===== src/rtl/gs_pkg.sv =====
// Shared definitions for the GS board FPGA configuration sequencer.
package gs_pkg;

   // Sequencer state encoding, also exported on the Z80 status port
   typedef enum logic [2:0] {
      ST_CFGLOW  = 3'd0,
      ST_WSTAT   = 3'd1,
      ST_LOAD    = 3'd2,
      ST_INIT    = 3'd3,
      ST_WARMRST = 3'd4,
      ST_RUN     = 3'd5,
      ST_RETRY   = 3'd6,
      ST_FAIL    = 3'd7
   } cfg_state_e;

   localparam int unsigned CFG_LOW_CYC_DEF = 64;
   localparam int unsigned TMO_W_DEF       = 22;
   localparam int unsigned RST_CYC_DEF     = 15;
   localparam int unsigned MAX_RETRY_DEF   = 3;

endpackage


===== src/rtl/sync2.sv =====
// Two-flop synchronizer for asynchronous pad inputs.
module sync2 (
   input  logic clk,
   input  logic rst_n,
   input  logic d,
   output logic q
);

   logic meta_q;
   logic sync_q;

   // Double-register the pad to settle metastability
   always_ff @(posedge clk or negedge rst_n) begin
      if (!rst_n) begin
         meta_q <= 1'b0;
         sync_q <= 1'b0;
      end else begin
         meta_q <= d;
         sync_q <= meta_q;
      end
   end

   assign q = sync_q;

endmodule


===== src/rtl/gs_cfg_seq.sv =====
// ACEX1K configuration / warm-reset sequencer with retry and watchdog.
module gs_cfg_seq
   import gs_pkg::*;
#(
   parameter int unsigned CFG_LOW_CYC = CFG_LOW_CYC_DEF,
   parameter int unsigned TMO_W       = TMO_W_DEF,
   parameter int unsigned RST_CYC     = RST_CYC_DEF,
   parameter int unsigned MAX_RETRY   = MAX_RETRY_DEF
) (
   input  logic       clkin,
   input  logic       coldres_n,
   input  logic       status_n,
   input  logic       conf_done,
   input  logic       init_done,
   input  logic       reconf_req,
   input  logic       clr_cold,
   output logic       config_n,
   output logic       cs,
   output logic       warmres_n,
   output logic [2:0] cfg_state,
   output logic       cfg_err,
   output logic       cold_flag
);

   localparam int unsigned RTY_W = $clog2(MAX_RETRY + 1);
   localparam logic [TMO_W-1:0] CFG_LAST = TMO_W'(CFG_LOW_CYC - 1);
   localparam logic [TMO_W-1:0] RST_LAST = TMO_W'(RST_CYC - 1);
   // Wait states last 2^TMO_W-1 cycles before the watchdog fires
   localparam logic [TMO_W-1:0] TMO_LAST = TMO_W'((64'd1 << TMO_W) - 64'd2);
   localparam logic [RTY_W-1:0] RTY_LAST = RTY_W'(MAX_RETRY - 1);

   logic s_status_n, s_conf_done, s_init_done;

   cfg_state_e       state_q, state_d;
   logic [TMO_W-1:0] cnt_q, cnt_d;
   logic [RTY_W-1:0] retry_q, retry_d;
   logic             stat_prev_q, stat_prev_d;
   logic             config_n_q, config_n_d;
   logic             cs_q, cs_d;
   logic             warmres_n_q, warmres_n_d;
   logic             cfg_err_q, cfg_err_d;
   logic             cold_flag_q, cold_flag_d;
   logic             tmo;

   sync2 u_sync_status (.clk(clkin), .rst_n(coldres_n), .d(status_n),  .q(s_status_n));
   sync2 u_sync_conf   (.clk(clkin), .rst_n(coldres_n), .d(conf_done), .q(s_conf_done));
   sync2 u_sync_init   (.clk(clkin), .rst_n(coldres_n), .d(init_done), .q(s_init_done));

   assign tmo = (cnt_q == TMO_LAST);

   // Next-state, counters and registered output values
   always_comb begin
      state_d     = state_q;
      retry_d     = retry_q;
      cnt_d       = cnt_q;
      stat_prev_d = s_status_n;
      cfg_err_d   = cfg_err_q;
      cold_flag_d = clr_cold ? 1'b0 : cold_flag_q;

      // Later assignments win: watchdog first, then the state's own progress
      case (state_q)
         ST_CFGLOW:  if (cnt_q == CFG_LAST) state_d = ST_WSTAT;
         ST_WSTAT: begin
            if (tmo)        state_d = ST_RETRY;
            if (s_status_n) state_d = ST_LOAD;
         end
         ST_LOAD: begin
            if (tmo || !s_status_n) state_d = ST_RETRY;
            if (s_conf_done)        state_d = ST_INIT;
         end
         ST_INIT: begin
            if (tmo)         state_d = ST_RETRY;
            if (s_init_done) state_d = ST_WARMRST;
         end
         ST_WARMRST: if (cnt_q == RST_LAST) state_d = ST_RUN;
         ST_RUN: begin
            retry_d = '0;
            if (stat_prev_q && !s_status_n) state_d = ST_RETRY;
            if (reconf_req)                 state_d = ST_CFGLOW;
         end
         ST_RETRY: begin
            retry_d = retry_q + RTY_W'(1);
            state_d = (retry_q >= RTY_LAST) ? ST_FAIL : ST_CFGLOW;
         end
         ST_FAIL: begin
            if (reconf_req) begin
               retry_d = '0;
               state_d = ST_CFGLOW;
            end
         end
         default: state_d = ST_CFGLOW;
      endcase

      // Shared timer: cleared on every state change, runs only in timed states
      if (state_d != state_q) begin
         cnt_d = '0;
      end else if (state_q inside {ST_CFGLOW, ST_WSTAT, ST_LOAD, ST_INIT, ST_WARMRST}) begin
         cnt_d = cnt_q + TMO_W'(1);
      end

      if (state_d == ST_RETRY)    cfg_err_d = 1'b1;
      else if (state_d == ST_RUN) cfg_err_d = 1'b0;

      config_n_d  = (state_d != ST_CFGLOW);
      cs_d        = (state_d == ST_WARMRST) || (state_d == ST_RUN);
      warmres_n_d = !((state_d == ST_CFGLOW) || (state_d == ST_WARMRST));
   end

   // State, counters and output registers
   always_ff @(posedge clkin or negedge coldres_n) begin
      if (!coldres_n) begin
         state_q     <= ST_CFGLOW;
         cnt_q       <= '0;
         retry_q     <= '0;
         stat_prev_q <= 1'b0;
         config_n_q  <= 1'b0;
         cs_q        <= 1'b0;
         warmres_n_q <= 1'b0;
         cfg_err_q   <= 1'b0;
         cold_flag_q <= 1'b1;
      end else begin
         state_q     <= state_d;
         cnt_q       <= cnt_d;
         retry_q     <= retry_d;
         stat_prev_q <= stat_prev_d;
         config_n_q  <= config_n_d;
         cs_q        <= cs_d;
         warmres_n_q <= warmres_n_d;
         cfg_err_q   <= cfg_err_d;
         cold_flag_q <= cold_flag_d;
      end
   end

   assign config_n  = config_n_q;
   assign cs        = cs_q;
   assign warmres_n = warmres_n_q;
   assign cfg_state = state_q;
   assign cfg_err   = cfg_err_q;
   assign cold_flag = cold_flag_q;

endmodule


===== config.mk =====
export PLATFORM = ihp-sg13g2
export DESIGN_NAME = gs_cfg_seq
export DESIGN_NICKNAME = d
export VERILOG_FILES = /design/src/rtl/gs_pkg.sv /design/src/rtl/sync2.sv /design/src/rtl/gs_cfg_seq.sv
export SDC_FILE = /design/constraint.sdc
export NUM_CORES = 1
export LEC_CHECK = 0
export ABC_AREA = 1
export CORE_MARGIN = 17
export CORE_UTILIZATION = 50
export CTS_BUF_LIST = sg13g2_buf_8
export CTS_CLUSTER_DIAMETER = 150
export DETAILED_ROUTE_END_ITERATION = 6
export DONT_BUFFER_PORTS = 1
export PLACE_DENSITY = 0.66
export SETUP_SLACK_MARGIN = 0.1
export SYNTH_ARGS = -nofsm -noshare
export SYNTH_HDL_FRONTEND = slang
export SYNTH_SLANG_ARGS = --single-unit

===== constraint.sdc =====
create_clock -name clkin -period 2.5 [get_ports clkin]
set_input_delay 0.25 -clock clkin [delete_from_list [all_inputs] [get_ports clkin]]
set_output_delay 0.25 -clock clkin [all_outputs]
set_load 0.005 [all_outputs]

**After elaboration in Yosys (flattened, before gate mapping)**

Index checks and enable logic that the tools add are counted.

- Bits in registers: 39
- Bits of input ports: 7
- Word-level logic and storage cells: 65

- Add/sub/neg operators: 2
- Order comparisons: 1
- Equality and inequality tests: 15
- Muxes and demuxes: 18
- Reductions and logical operators: 14

Operator list:

| kind | count |
|---|---|
| $mux W22 | 2 |
| $mux W3 | 11 |
| $pmux W3 S8 | 1 |
| $add A22 B1 Y22 const B | 1 |
| $eq A22 B22 Y1 const B | 1 |
| $eq A22 B4 Y1 const B | 1 |
| $eq A22 B6 Y1 const B | 1 |
| $eq A3 B3 Y1 const B | 7 |
| $eq A3 B2 Y1 const B | 2 |
| $logic_not A3 Y1 | 2 |
| $pmux W2 S3 | 1 |
| $reduce_bool A3 Y1 | 2 |
| $reduce_bool A5 Y1 | 1 |
| $reduce_bool A2 Y1 | 2 |
| $eq A3 B1 Y1 const B | 1 |
| $logic_or A1 B1 Y1 | 3 |
| $ne A3 B3 Y1 | 1 |
| $add A2 B1 Y2 const B | 1 |
| $ge A2 B2 Y1 const B | 1 |
| $logic_not A1 Y1 | 2 |
| $mux W1 | 2 |
| $mux W2 | 1 |
| $ne A2 B2 Y1 const B | 1 |
| $reduce_and A2 Y1 | 1 |
| $logic_and A1 B1 Y1 | 1 |

**Depth between registers and ports, before layout**

Gate-level depths: netlist of run 1.

- Word-level depth: 8
- Depth in mapped cells: 14
- Gate-level depth less buffers: 12

**Modules after synthesis**

A second synthesis of run 1 with hierarchy kept.

- Cells, all modules: 278
- Area, all modules: 3,991.7 um2

Modules (own cells, without submodules):

| module | times used | cells an instance | area each (um2) | seq. area each (um2) |
|---|---|---|---|---|
| gs_cfg_seq | 1 | 272 | 3,697.7 | 1,616.6 |
| sync2 | 3 | 2 | 98.0 | 98.0 |

**Worst setup path before layout of run 1**

No wires, ideal clock.

- Kind: register to register
- From: reg state_q[0], in the netlist cfg_state[0]
- To: reg cnt_q[13]
- Setup time: 0.118 ns
- Arrival: 1.149 ns
- Data required time: 2.382 ns
- Path slack: 1.233 ns
- Cell stages (with the launch flop): 12
- Buffers on the path: 1
- Clock period less this slack: 1.267 ns
- Path through: dfrbpq_1 > buf_8 > o21ai_1 > inv_2 > nor2_2 > inv_2 > nor2_2 > nand2_2 > nor3_2 > nor2_1 > nor2_2 > nor2b_2

- Cells in the longest elaborated chain, start to end: 5
- Elaborated cells on any way between the ends: 23
- Those cells by class: 8 x eq/ne; 12 x mux; 3 x reduce/logical

RTL lines:

| what | RTL line | source |
|---|---|---|
| start, declared | gs_cfg_seq.sv:34 | `cfg_state_e state_q, state_d;` |
| start signal, assigned | gs_cfg_seq.sv:122 | `state_q <= state_d;` |
| $mux W3, on equally long branches (2 in series) | -- |  |
| $pmux W3 S8 | gs_cfg_seq.sv:61 | `case (state_q)` |
| $ne A3 B3 Y1 | gs_cfg_seq.sv:95 | `if (state_d != state_q) begin` |
| $mux W22 or $reduce_bool A2 Y1 (tied branches) | -- |  |
| end signal, assigned | gs_cfg_seq.sv:123 | `cnt_q <= cnt_d;` |
| end, declared | gs_cfg_seq.sv:35 | `logic [TMO_W-1:0] cnt_q, cnt_d;` |

Several ways; a longest one is shown, not always the timed one.
A chain may end at the register's enable or synchronous reset.

**Worst setup path in the final report of run 1**

- From: reg state_q[0], in the netlist cfg_state[0]
- To: reg cnt_q[12]

The elaborated chain is that of the path after synthesis.

==> results of run 1 <==
routing by layer:
metal / vias up / GRT usage [%] / part of all wire [%]
Metal1: 833 / - / -
Metal2: 622 / 14.1 / 56
Metal3: 10 / 8.75 / 44
Metal4: 4 / 0 / 0.33
Metal5: - / 0 / 0.12
area by class of cell:
class	instances	area [sq um]	area share (%)
Sequential cell	39	1910	49.0
Inverter	22	123	3.17
Multi-Input combinational cell	185	1610	41.2
Timing Repair Buffer	5	38.1	0.978
Clock inverter	1	5.44	0.140
Clock buffer	9	212	5.45
placed cells by master (no fill, tap or decap), types with 4 or more instances in the layout:
master,synthesis,layout
a21oi_1,11,11
buf_1,1,4
nor2b_1,27,27
nor3_1,8,8
xnor2_1,9,9
nand2_1,55,55
nand3_1,11,11
dfrbpq_1,39,39
buf_8,2,9
nand2b_1,5,5
nor2_1,42,42
inv_1,20,21
xor2_1,5,5
worst min-delay path by stage:
stage / start / to / cells after the start
floorplan: u_sync_conf.meta_q$_DFF_PN0_ / u_sync_conf.q$_DFF_PN0_ / 0
global placement: u_sync_status.meta_q$_DFF_PN0_ / u_sync_status.q$_DFF_PN0_ / 0
detailed placement: u_sync_status.meta_q$_DFF_PN0_ / u_sync_status.q$_DFF_PN0_ / 0
CTS: status_n / u_sync_status.meta_q$_DFF_PN0_ / 0
global route: init_done / u_sync_init.meta_q$_DFF_PN0_ / 0
finish: init_done / u_sync_init.meta_q$_DFF_PN0_ / 0
flip-flops by register name, summed over array words and instances, names as in the netlist:
register / count
cnt_q: 22
cfg_state: 3
retry_q: 2
cfg_err: 1
cold_flag: 1
config_n: 1
cs: 1
stat_prev_q: 1
u_sync_conf.meta_q: 1
u_sync_conf.q: 1
u_sync_init.meta_q: 1
u_sync_init.q: 1
u_sync_status.meta_q: 1
u_sync_status.q: 1
warmres_n: 1
kinds of logic after synthesis:
group | count (synthesis)
compound gates | 13
buf+inv | 27
flops | 39
xor+xnor | 14
simple gates | 158
power by group:
group,total [mW],internal [mW],switching [mW]
logic,0.290,0.105,0.185
clock network,0.420,0.265,0.155
registers,1.01,0.970,0.0398
worst max-delay path: stages (launching register included):
cell and delay (ns):
dfrbpq_1 0.22, buf_1 0.16, inv_1 0.07, nand3_1 0.06, nor2_1 0.04, nor2_1 0.13, nand2_1 0.08, nor2_1 0.13
a21oi_1 0.09, nor2_1 0.07, nand3_1 0.27, buf_1 0.21, buf_2 0.15, nor2b_1 0.06
metrics by stage:
| stage | std cells | total power, mW | worst slack, ns |
|---|---|---|---|
| 3_5_place_dp | 251 | 1.31 | 0.638 |
| 3_3_place_gp | 251 | 1.30 | 0.677 |
| 4_1_cts | 261 | 1.73 | 0.634 |
| 5_1_grt | 261 | 1.81 | 0.396 |
| 2_1_floorplan | 251 | 1.27 | 1.23 |
| 6_report | 261 | 1.72 | 0.636 |
==> impl_metrics.ini, run 1 <==
[flow_run]
cap_violations = 0

[run_status]
status = completed

[critical_path]
cp-end-kind = register
endpoint = cnt_q[12]$_DFFE_PN0P_
r2r-end = cnt_q[12]$_DFFE_PN0P_
r2r-start = cfg_state[0]$_DFF_PN0_
arrival_ns = 1.91
path_class = reg2reg
setup.worst_path.start = cfg_state[0]$_DFF_PN0_
worst_setup_path_start_kind = register
rr_worst_depth = 13
reg2reg_slack_ns = 0.64
cp.required_ns = 2.55
path_max_fanout = 8

[yosys]
synth_fp_nets = 258
synthCells = 251
yosysMostFrequentCell = nand2_1
synth_mux_area_share_pct = 0
synth_area_leader_cell = dfrbpq_1
synth-seq-cells = 39
ys_warn_count = 1
synth.area.top_cells = dfrbpq_1 51%, nand2_1 11%, nor2_1 8.2%, nor2b_1 6.6%, xnor2_1 3.5%
synthFlopType = dfrbpq_1
synth-xor-area-share_pct = 5.46
synthTopCellsByCount = 55 x nand2_1, 42 x nor2_1, 39 x dfrbpq_1
synth_compound_area_share_pct = 3.17
syn_avg_cell_area_sq_um = 14.8
synthSimpleGateAreaFrac_pct = 34.5
synth_comb_area_leader = simple AND/OR/NAND/NOR gates
yosysUniqueCellTypes = 22
synth_area_sq_um = 3720
yosysSeqAreaShare_pct = 51.3
synth_top_area_share_pct = 51.3

[sta]
drv_fanout = 0
final.period_utilization_pct = 74.6
final.min_clock_period_ns = 1.86
setup_viol = 0
slew_violations = 0
hold_viol = 0
worst_pin_slew_ns = 0.324
max_freq_mhz = 536
slew_headroom_pct = 87.1
tns_ns = 0
skew_ns = 0.00237
holdWs_ns = 0.108
rsz0062_at_grt = false

[clocking]
post_cts_resized = 0
cts.sinks = 39
clk_path_buf_depth = 2
cts_root_buffer = buf_8
cts-hold-fix-buffers = 0
clk_latency_ns = 0.17
postCtsSetupBuffers = 0
cts_inserted_buffers = 9
tritoncts = done
clk_pin_slew_ns = 0.03
h-tree-depth = 3

[floorplanning]
pin_count = 15
die_area_sq_um = 14500
start_util_pct = 52.1
taps = 0
num_rows = 22
fp.dieW_um = 120
design.core.area_sq_um = 7150
die_h_um = 120

[drt]
ant_nets = 0
wl_metal4_um = 17
firstDrtPassIters = 4
via_per_inst = 5.63
drc = 0
drt-metal2-wl_mm = 2.84
drt-initial-drc-count = 64
wl_per_cell_um = 19.5
vias = 1469
wl_metal3_mm = 2.22
totalWireLength_mm = 5.08

[pwr]
vdd_ir_drop_max_mv = 2.93
powerDensity_nw_per_um2 = 441
power_leakage_nw = 219

[placed_design]
portBuffers = 0
detailed_place_hpwl_mm = 3.82
gp_congestion = 0.457
placed_cell_area_sq_um = 3680

[finish]
fillers = 409
diodes = 0
nets = 269
fin_util_pct = 54.5
area_delta_synth_final_pct = 4.63
design_area_sq_um = 3900
drive_gt1_share_pct = 6.90

[global_routing]
grt_pass1_vias = 1560
grt_overflow = 0
grt_max_degree = 40
grt_pass1_wl_mm = 8.71
antenna_found_initial = 0
grtUsageTotal_pct = 5.56

[min_path]
worstHoldPathType = in2reg
(Power assumes the default switching activity.)
==> run 2: changes to the inputs <==
- ABC_AREA: 1 -> 0
- clock period: 2.5 -> 1.83 ns (I/O delays scaled with it)
==> run 2 against run 1 <==
Sequential share of layout area shrank 1.4 points; clock power grew 37%; critical endpoint is now cnt_q[0]$_DFFE_PN0P_; clock skew is essentially flat.
==> impl_metrics.ini, run 2 <==
[floorplanning]
pin_count = 15
taps = 0
die_h_um = 121
start_util_pct = 52.6
die_area_sq_um = 14700
fp.dieW_um = 121
design.core.area_sq_um = 7220
num_rows = 22

[critical_path]
r2r-end = cnt_q[0]$_DFFE_PN0P_
cp-end-kind = register
path_buf_inv = 1
cp.required_ns = 1.88
cp_top_family = compound AO/OA/AOI/OAI gates
rr_worst_depth = 6
path_class = reg2reg
slowest_delay_ns = 0.26
path_max_fanout = 8
reg2reg_slack_ns = 0.26
r2r-start = cfg_state[2]$_DFF_PN0_
cp_slowest_cell = dfrbpq_1
crit_chain = mux2_1, a221oi_1, o21ai_1, a22oi_1, buf_1, and4_1
arrival_ns = 1.61
worst_setup_path_start_kind = register

[yosys]
synth_fp_nets = 214
synth_area_leader_cell = dfrbpq_1
yosysMostFrequentCell = dfrbpq_1
syn_avg_cell_area_sq_um = 18.4
synth.area.top_cells = dfrbpq_1 50%, and4_1 9.9%, xnor2_1 6.5%, nand4_1 2.9%, nand3_1 2.6%
synth_top_area_share_pct = 50.3
synth-seq-cells = 39
synth_area_sq_um = 3800
ys_warn_count = 1
synth-xor-area-share_pct = 8.40
synth_mux_area_share_pct = 0.955
yosysUniqueCellTypes = 31
synthFlopType = dfrbpq_1
synth_compound_area_share_pct = 8.64
synth_comb_area_leader = simple AND/OR/NAND/NOR gates
synthCells = 207
synthSimpleGateAreaFrac_pct = 27.4
synthTopCellsByCount = 39 x dfrbpq_1, 26 x and4_1, 17 x xnor2_1
yosysSeqAreaShare_pct = 50.3

[sta]
drv_fanout = 0
slew_violations = 0
setup_viol = 0
holdWs_ns = 0.0424
final.period_utilization_pct = 85.7
slew_headroom_pct = 89.3
rsz0062_at_grt = false
skew_ns = 0.00221
worst_pin_slew_ns = 0.269
hold_viol = 0
worst_slack_ns = 0.261
tns_ns = 0
final.min_clock_period_ns = 1.57
max_freq_mhz = 637

[drt]
totalWireLength_mm = 6.06
wl_per_cell_um = 27.6
drc = 0
vias = 1613
drt-initial-drc-count = 83
via_per_inst = 7.33
firstDrtPassIters = 4
ant_nets = 0

[finish]
fillers = 398
diodes = 0
layout_commonest_cell = dfrbpq_1
area_delta_synth_final_pct = 5.58
seqCellArea_sq_um = 1910
multi_input_area_sq_um = 1720
final_cell_mix = 39 x dfrbpq_1, 26 x and4_1, 17 x xnor2_1, 14 x buf_1, 11 x nand3_1
fin_util_pct = 55.6
nets = 228
largest_register = cnt_q
drive_gt1_share_pct = 6.82
largest_reg_flops = 22

[flow_run]
cap_violations = 0

[pwr]
powerDensity_nw_per_um2 = 625
power_leakage_nw = 220
vdd_ir_drop_max_mv = 6.83

[global_routing]
grt_pass1_vias = 1608
grtUsageTotal_pct = 6.11
grt_pass1_wl_mm = 10.0
use_metal2_pct = 15.7
grt_max_degree = 40
antenna_found_initial = 0
use_metal3_pct = 9.28
grt_overflow = 0
metal4_usage_pct = 0.226
busiest_layer = Metal2

[placed_design]
preCtsSetupSlack_ns = 0.286
detailed_place_hpwl_mm = 4.47
portBuffers = 0
gp_congestion = 0.504

[min_path]
whs_path_depth = 0
min_from = status_n
worstHoldPathType = in2reg
min_to = u_sync_status.meta_q$_DFF_PN0_

[clocking]
cts.sinks = 39
tritoncts = done
post_cts_resized = 0
cts_inserted_buffers = 9
cts-hold-fix-buffers = 0
h-tree-depth = 3
cts_root_buffer = buf_8
postCtsSetupBuffers = 0
clk_path_buf_depth = 2
clk_pin_slew_ns = 0.03
clk_latency_ns = 0.17

[run_status]
status = completed
==> run 2: cell count changes in the layout (fill, tap and decap cells not counted), sizes merged, moves of 6 or more <==
cell / delta
a221oi: +6
nor2b: -26
and2: +7
nor4: +7
and4: +26
nor2: -38
nor3: -6
nand4: +8
nand2: -48
xnor2: +8
inv: -13
a21o: +7
buf: +10
==> run 2: stage by stage <==
step	instance area, sq um	power (mW)	std cells
finish	4010	2.51	220
global route	4010	2.62	220
CTS	4010	2.52	220
detailed placement	3800	1.93	210
global placement	3800	1.91	210
floorplan	3800	1.81	207
==> run 2: how the worst max path moves through the flow <==
stage                                start               endpoint  slack (ns)  depth (start not counted)
detailed placement  cfg_state[2]$_DFF_PN0_   cnt_q[0]$_DFFE_PN0P_        0.29                          6
finish              cfg_state[2]$_DFF_PN0_   cnt_q[0]$_DFFE_PN0P_        0.26                          6
global placement    cfg_state[2]$_DFF_PN0_   cnt_q[5]$_DFFE_PN0P_        0.31                          6
CTS                 cfg_state[2]$_DFF_PN0_   cnt_q[0]$_DFFE_PN0P_        0.27                          6
floorplan           cfg_state[0]$_DFF_PN0_  cnt_q[20]$_DFFE_PN0P_        0.57                          6
global route        cfg_state[2]$_DFF_PN0_  cnt_q[19]$_DFFE_PN0P_        0.17                          6
==> run 2: final cells by class <==
class / instances / share of cell area, %
clock buffers: 9 / 5.29
clock inverters: 1 / 0.136
inverters: 9 / 1.27
multi-input cells: 147 / 42.9
flip-flops and latches: 39 / 47.6
repair buffers: 15 / 2.76
==> run 2: logic make-up after synthesis <==
kind of cell / count (synthesis)
multiplexers: 2
AO/OA/AOI/OAI: 29
XOR/XNOR: 22
flip-flops: 39
buffers and inverters: 21
AND/OR/NAND/NOR: 94
==> run 2: routing by layer <==
metal	wire, um	vias up
Metal3	2700	62
Metal2	3040	729
Metal4	318	0
Metal5	0	-
Metal1	-	822
==> run 2: power breakdown <==
group          internal, mW  switching (mW)
logic                 0.227           0.253
clock network         0.362           0.215
registers              1.35           0.105
==> run 3: changes to the inputs <==
- CORE_ASPECT_RATIO: not set -> 1.25
- PLACE_DENSITY: 0.66 -> 0.72
==> run 3 against run 2 <==
Clock-buffer cell count did not move; clock power barely moved; first-iteration DRC count rose by 24%; cell count rose by 2.7%; clock skew rose by 0.0018 ns; hold slack barely moved; critical endpoint is now cnt_q[11]$_DFFE_PN0P_; largest cell class unchanged; highest routed layer unchanged.
==> impl_metrics.ini, run 3 (synthesis results as in run 2) <==
[run_status]
status = completed

[pwr]
powerDensity_nw_per_um2 = 621
power_leakage_nw = 226
power_mw = 2.52
p_switching_mw = 0.574
power_frac_comb_pct = 19.7
seqPwrFrac_pct = 57.4
switching_share_pct = 22.8
p_clk_share_pct = 22.9
intPower_mw = 1.95
vdd_ir_drop_max_mv = 3.61

[placed_design]
portBuffers = 0
placed_cell_area_sq_um = 3820
gp_congestion = 0.437
preCtsSetupSlack_ns = 0.240
placedCellCount = 213
detailed_place_hpwl_mm = 4.65

[finish]
drive_gt1_share_pct = 6.64
fillers = 380
fin_cells = 226
area_delta_synth_final_pct = 6.73
fin_util_pct = 55.6
design_area_sq_um = 4060
largest_reg_flops = 22
diodes = 0
nets = 234
final_cell_mix = 39 x dfrbpq_1, 26 x and4_1, 20 x buf_1, 17 x xnor2_1, 11 x nand3_1
largest_register = cnt_q
layout_commonest_cell = dfrbpq_1

[drt]
via_per_inst = 7.43
drt-initial-drc-count = 103
vias = 1679
wl_per_cell_um = 28.1
drc = 0
drt-metal2-wl_mm = 3.68
wl_metal4_um = 352
firstDrtPassIters = 4
totalWireLength_mm = 6.35
ant_nets = 0
wl_metal3_mm = 2.32

[critical_path]
cp-end-kind = register
worst_setup_path_start_kind = register
cp.required_ns = 1.88
arrival_ns = 1.57
path_class = reg2reg
setup.worst_path.start = cfg_state[0]$_DFF_PN0_
r2r-start = cfg_state[0]$_DFF_PN0_
path_max_fanout = 7

[floorplanning]
fp.dieW_um = 112
start_util_pct = 52.0
die_h_um = 131
num_rows = 25
design.core.area_sq_um = 7300
taps = 0
die_area_sq_um = 14700
pin_count = 15

[sta]
skew_ns = 0.00400
tns_ns = 0
holdWs_ns = 0.0420
drv_fanout = 0
max_freq_mhz = 655
slew_headroom_pct = 87.9
final.min_clock_period_ns = 1.53
final.period_utilization_pct = 83.5
worst_slack_ns = 0.303
slew_violations = 0
hold_viol = 0
worst_pin_slew_ns = 0.304
setup_viol = 0
rsz0062_at_grt = false

[clocking]
cts-hold-fix-buffers = 0
cts_root_buffer = buf_8
clk_path_buf_depth = 2
post_cts_resized = 0
clk_pin_slew_ns = 0.03
h-tree-depth = 3
tritoncts = done
cts_inserted_buffers = 9
clk_latency_ns = 0.17
cts.sinks = 39
postCtsSetupBuffers = 0

[global_routing]
grtUsageTotal_pct = 6.22
antenna_found_initial = 0
grt_overflow = 0
grt_pass1_wl_mm = 10.1
grt_max_degree = 40
grt_pass1_vias = 1628

[flow_run]
cap_violations = 0

[min_path]
worstHoldPathType = in2reg
min_from = status_n
==> run 3: cell types whose count changed in the layout (fill, tap and decap cells not counted) <==
cell	change
buf_1	+6
==> run 3: critical path, stage by stage, from the launching register on <==
cell and delay [ns]:
dfrbpq_1 0.24, buf_1 0.17, buf_1 0.14, nand3b_1 0.13, a21oi_1 0.10, nand2b_1 0.09, a21o_1 0.16, buf_1 0.18
and4_1 0.18
==> run 3: routing by layer <==
layer | share of wire, % | vias to the layer above | GRT usage [%]
Metal5 | 0 | - | 0
Metal1 | - | 834 | -
Metal4 | 5.5 | 0 | 0.541
Metal3 | 37 | 61 | 7.75
Metal2 | 58 | 784 | 17.8
==> run 3: final cells by class <==
| class | instances | area (sq um) | share of cell area [%] |
|---|---|---|---|
| sequential | 39 | 1910 | 47.1 |
| multi-input combinational | 147 | 1720 | 42.5 |
| clock buffer | 9 | 212 | 5.23 |
| timing repair buffer | 21 | 154 | 3.80 |
| inverter | 9 | 50.8 | 1.25 |
| clock inverter | 1 | 5.44 | 0.134 |
==> run 3: final timing paths <==
path                                                   to  cells after the start  slack, ns
max                                 cnt_q[11]$_DFFE_PN0P_                      8       0.30
min                        u_sync_status.meta_q$_DFF_PN0_                      0       0.04
max reg2reg                         cnt_q[11]$_DFFE_PN0P_                      8       0.30
min reg2reg                       u_sync_conf.q$_DFF_PN0_                      0       0.19
max in group asynchronous                    cs$_DFF_PN0_                      0       1.69
min in group asynchronous            cnt_q[4]$_DFFE_PN0P_                      0       0.11
==> run 3: power by group through the flow <==
stage | sequential, mW | clock (mW) | combinational (mW)
after floorplan | 1.42 | 0 | 0.392
after global placement | 1.45 | 0 | 0.463
after detailed placement | 1.46 | 0 | 0.480
after CTS | 1.45 | 0.586 | 0.482
after global routing | 1.46 | 0.618 | 0.546
final | 1.45 | 0.577 | 0.496
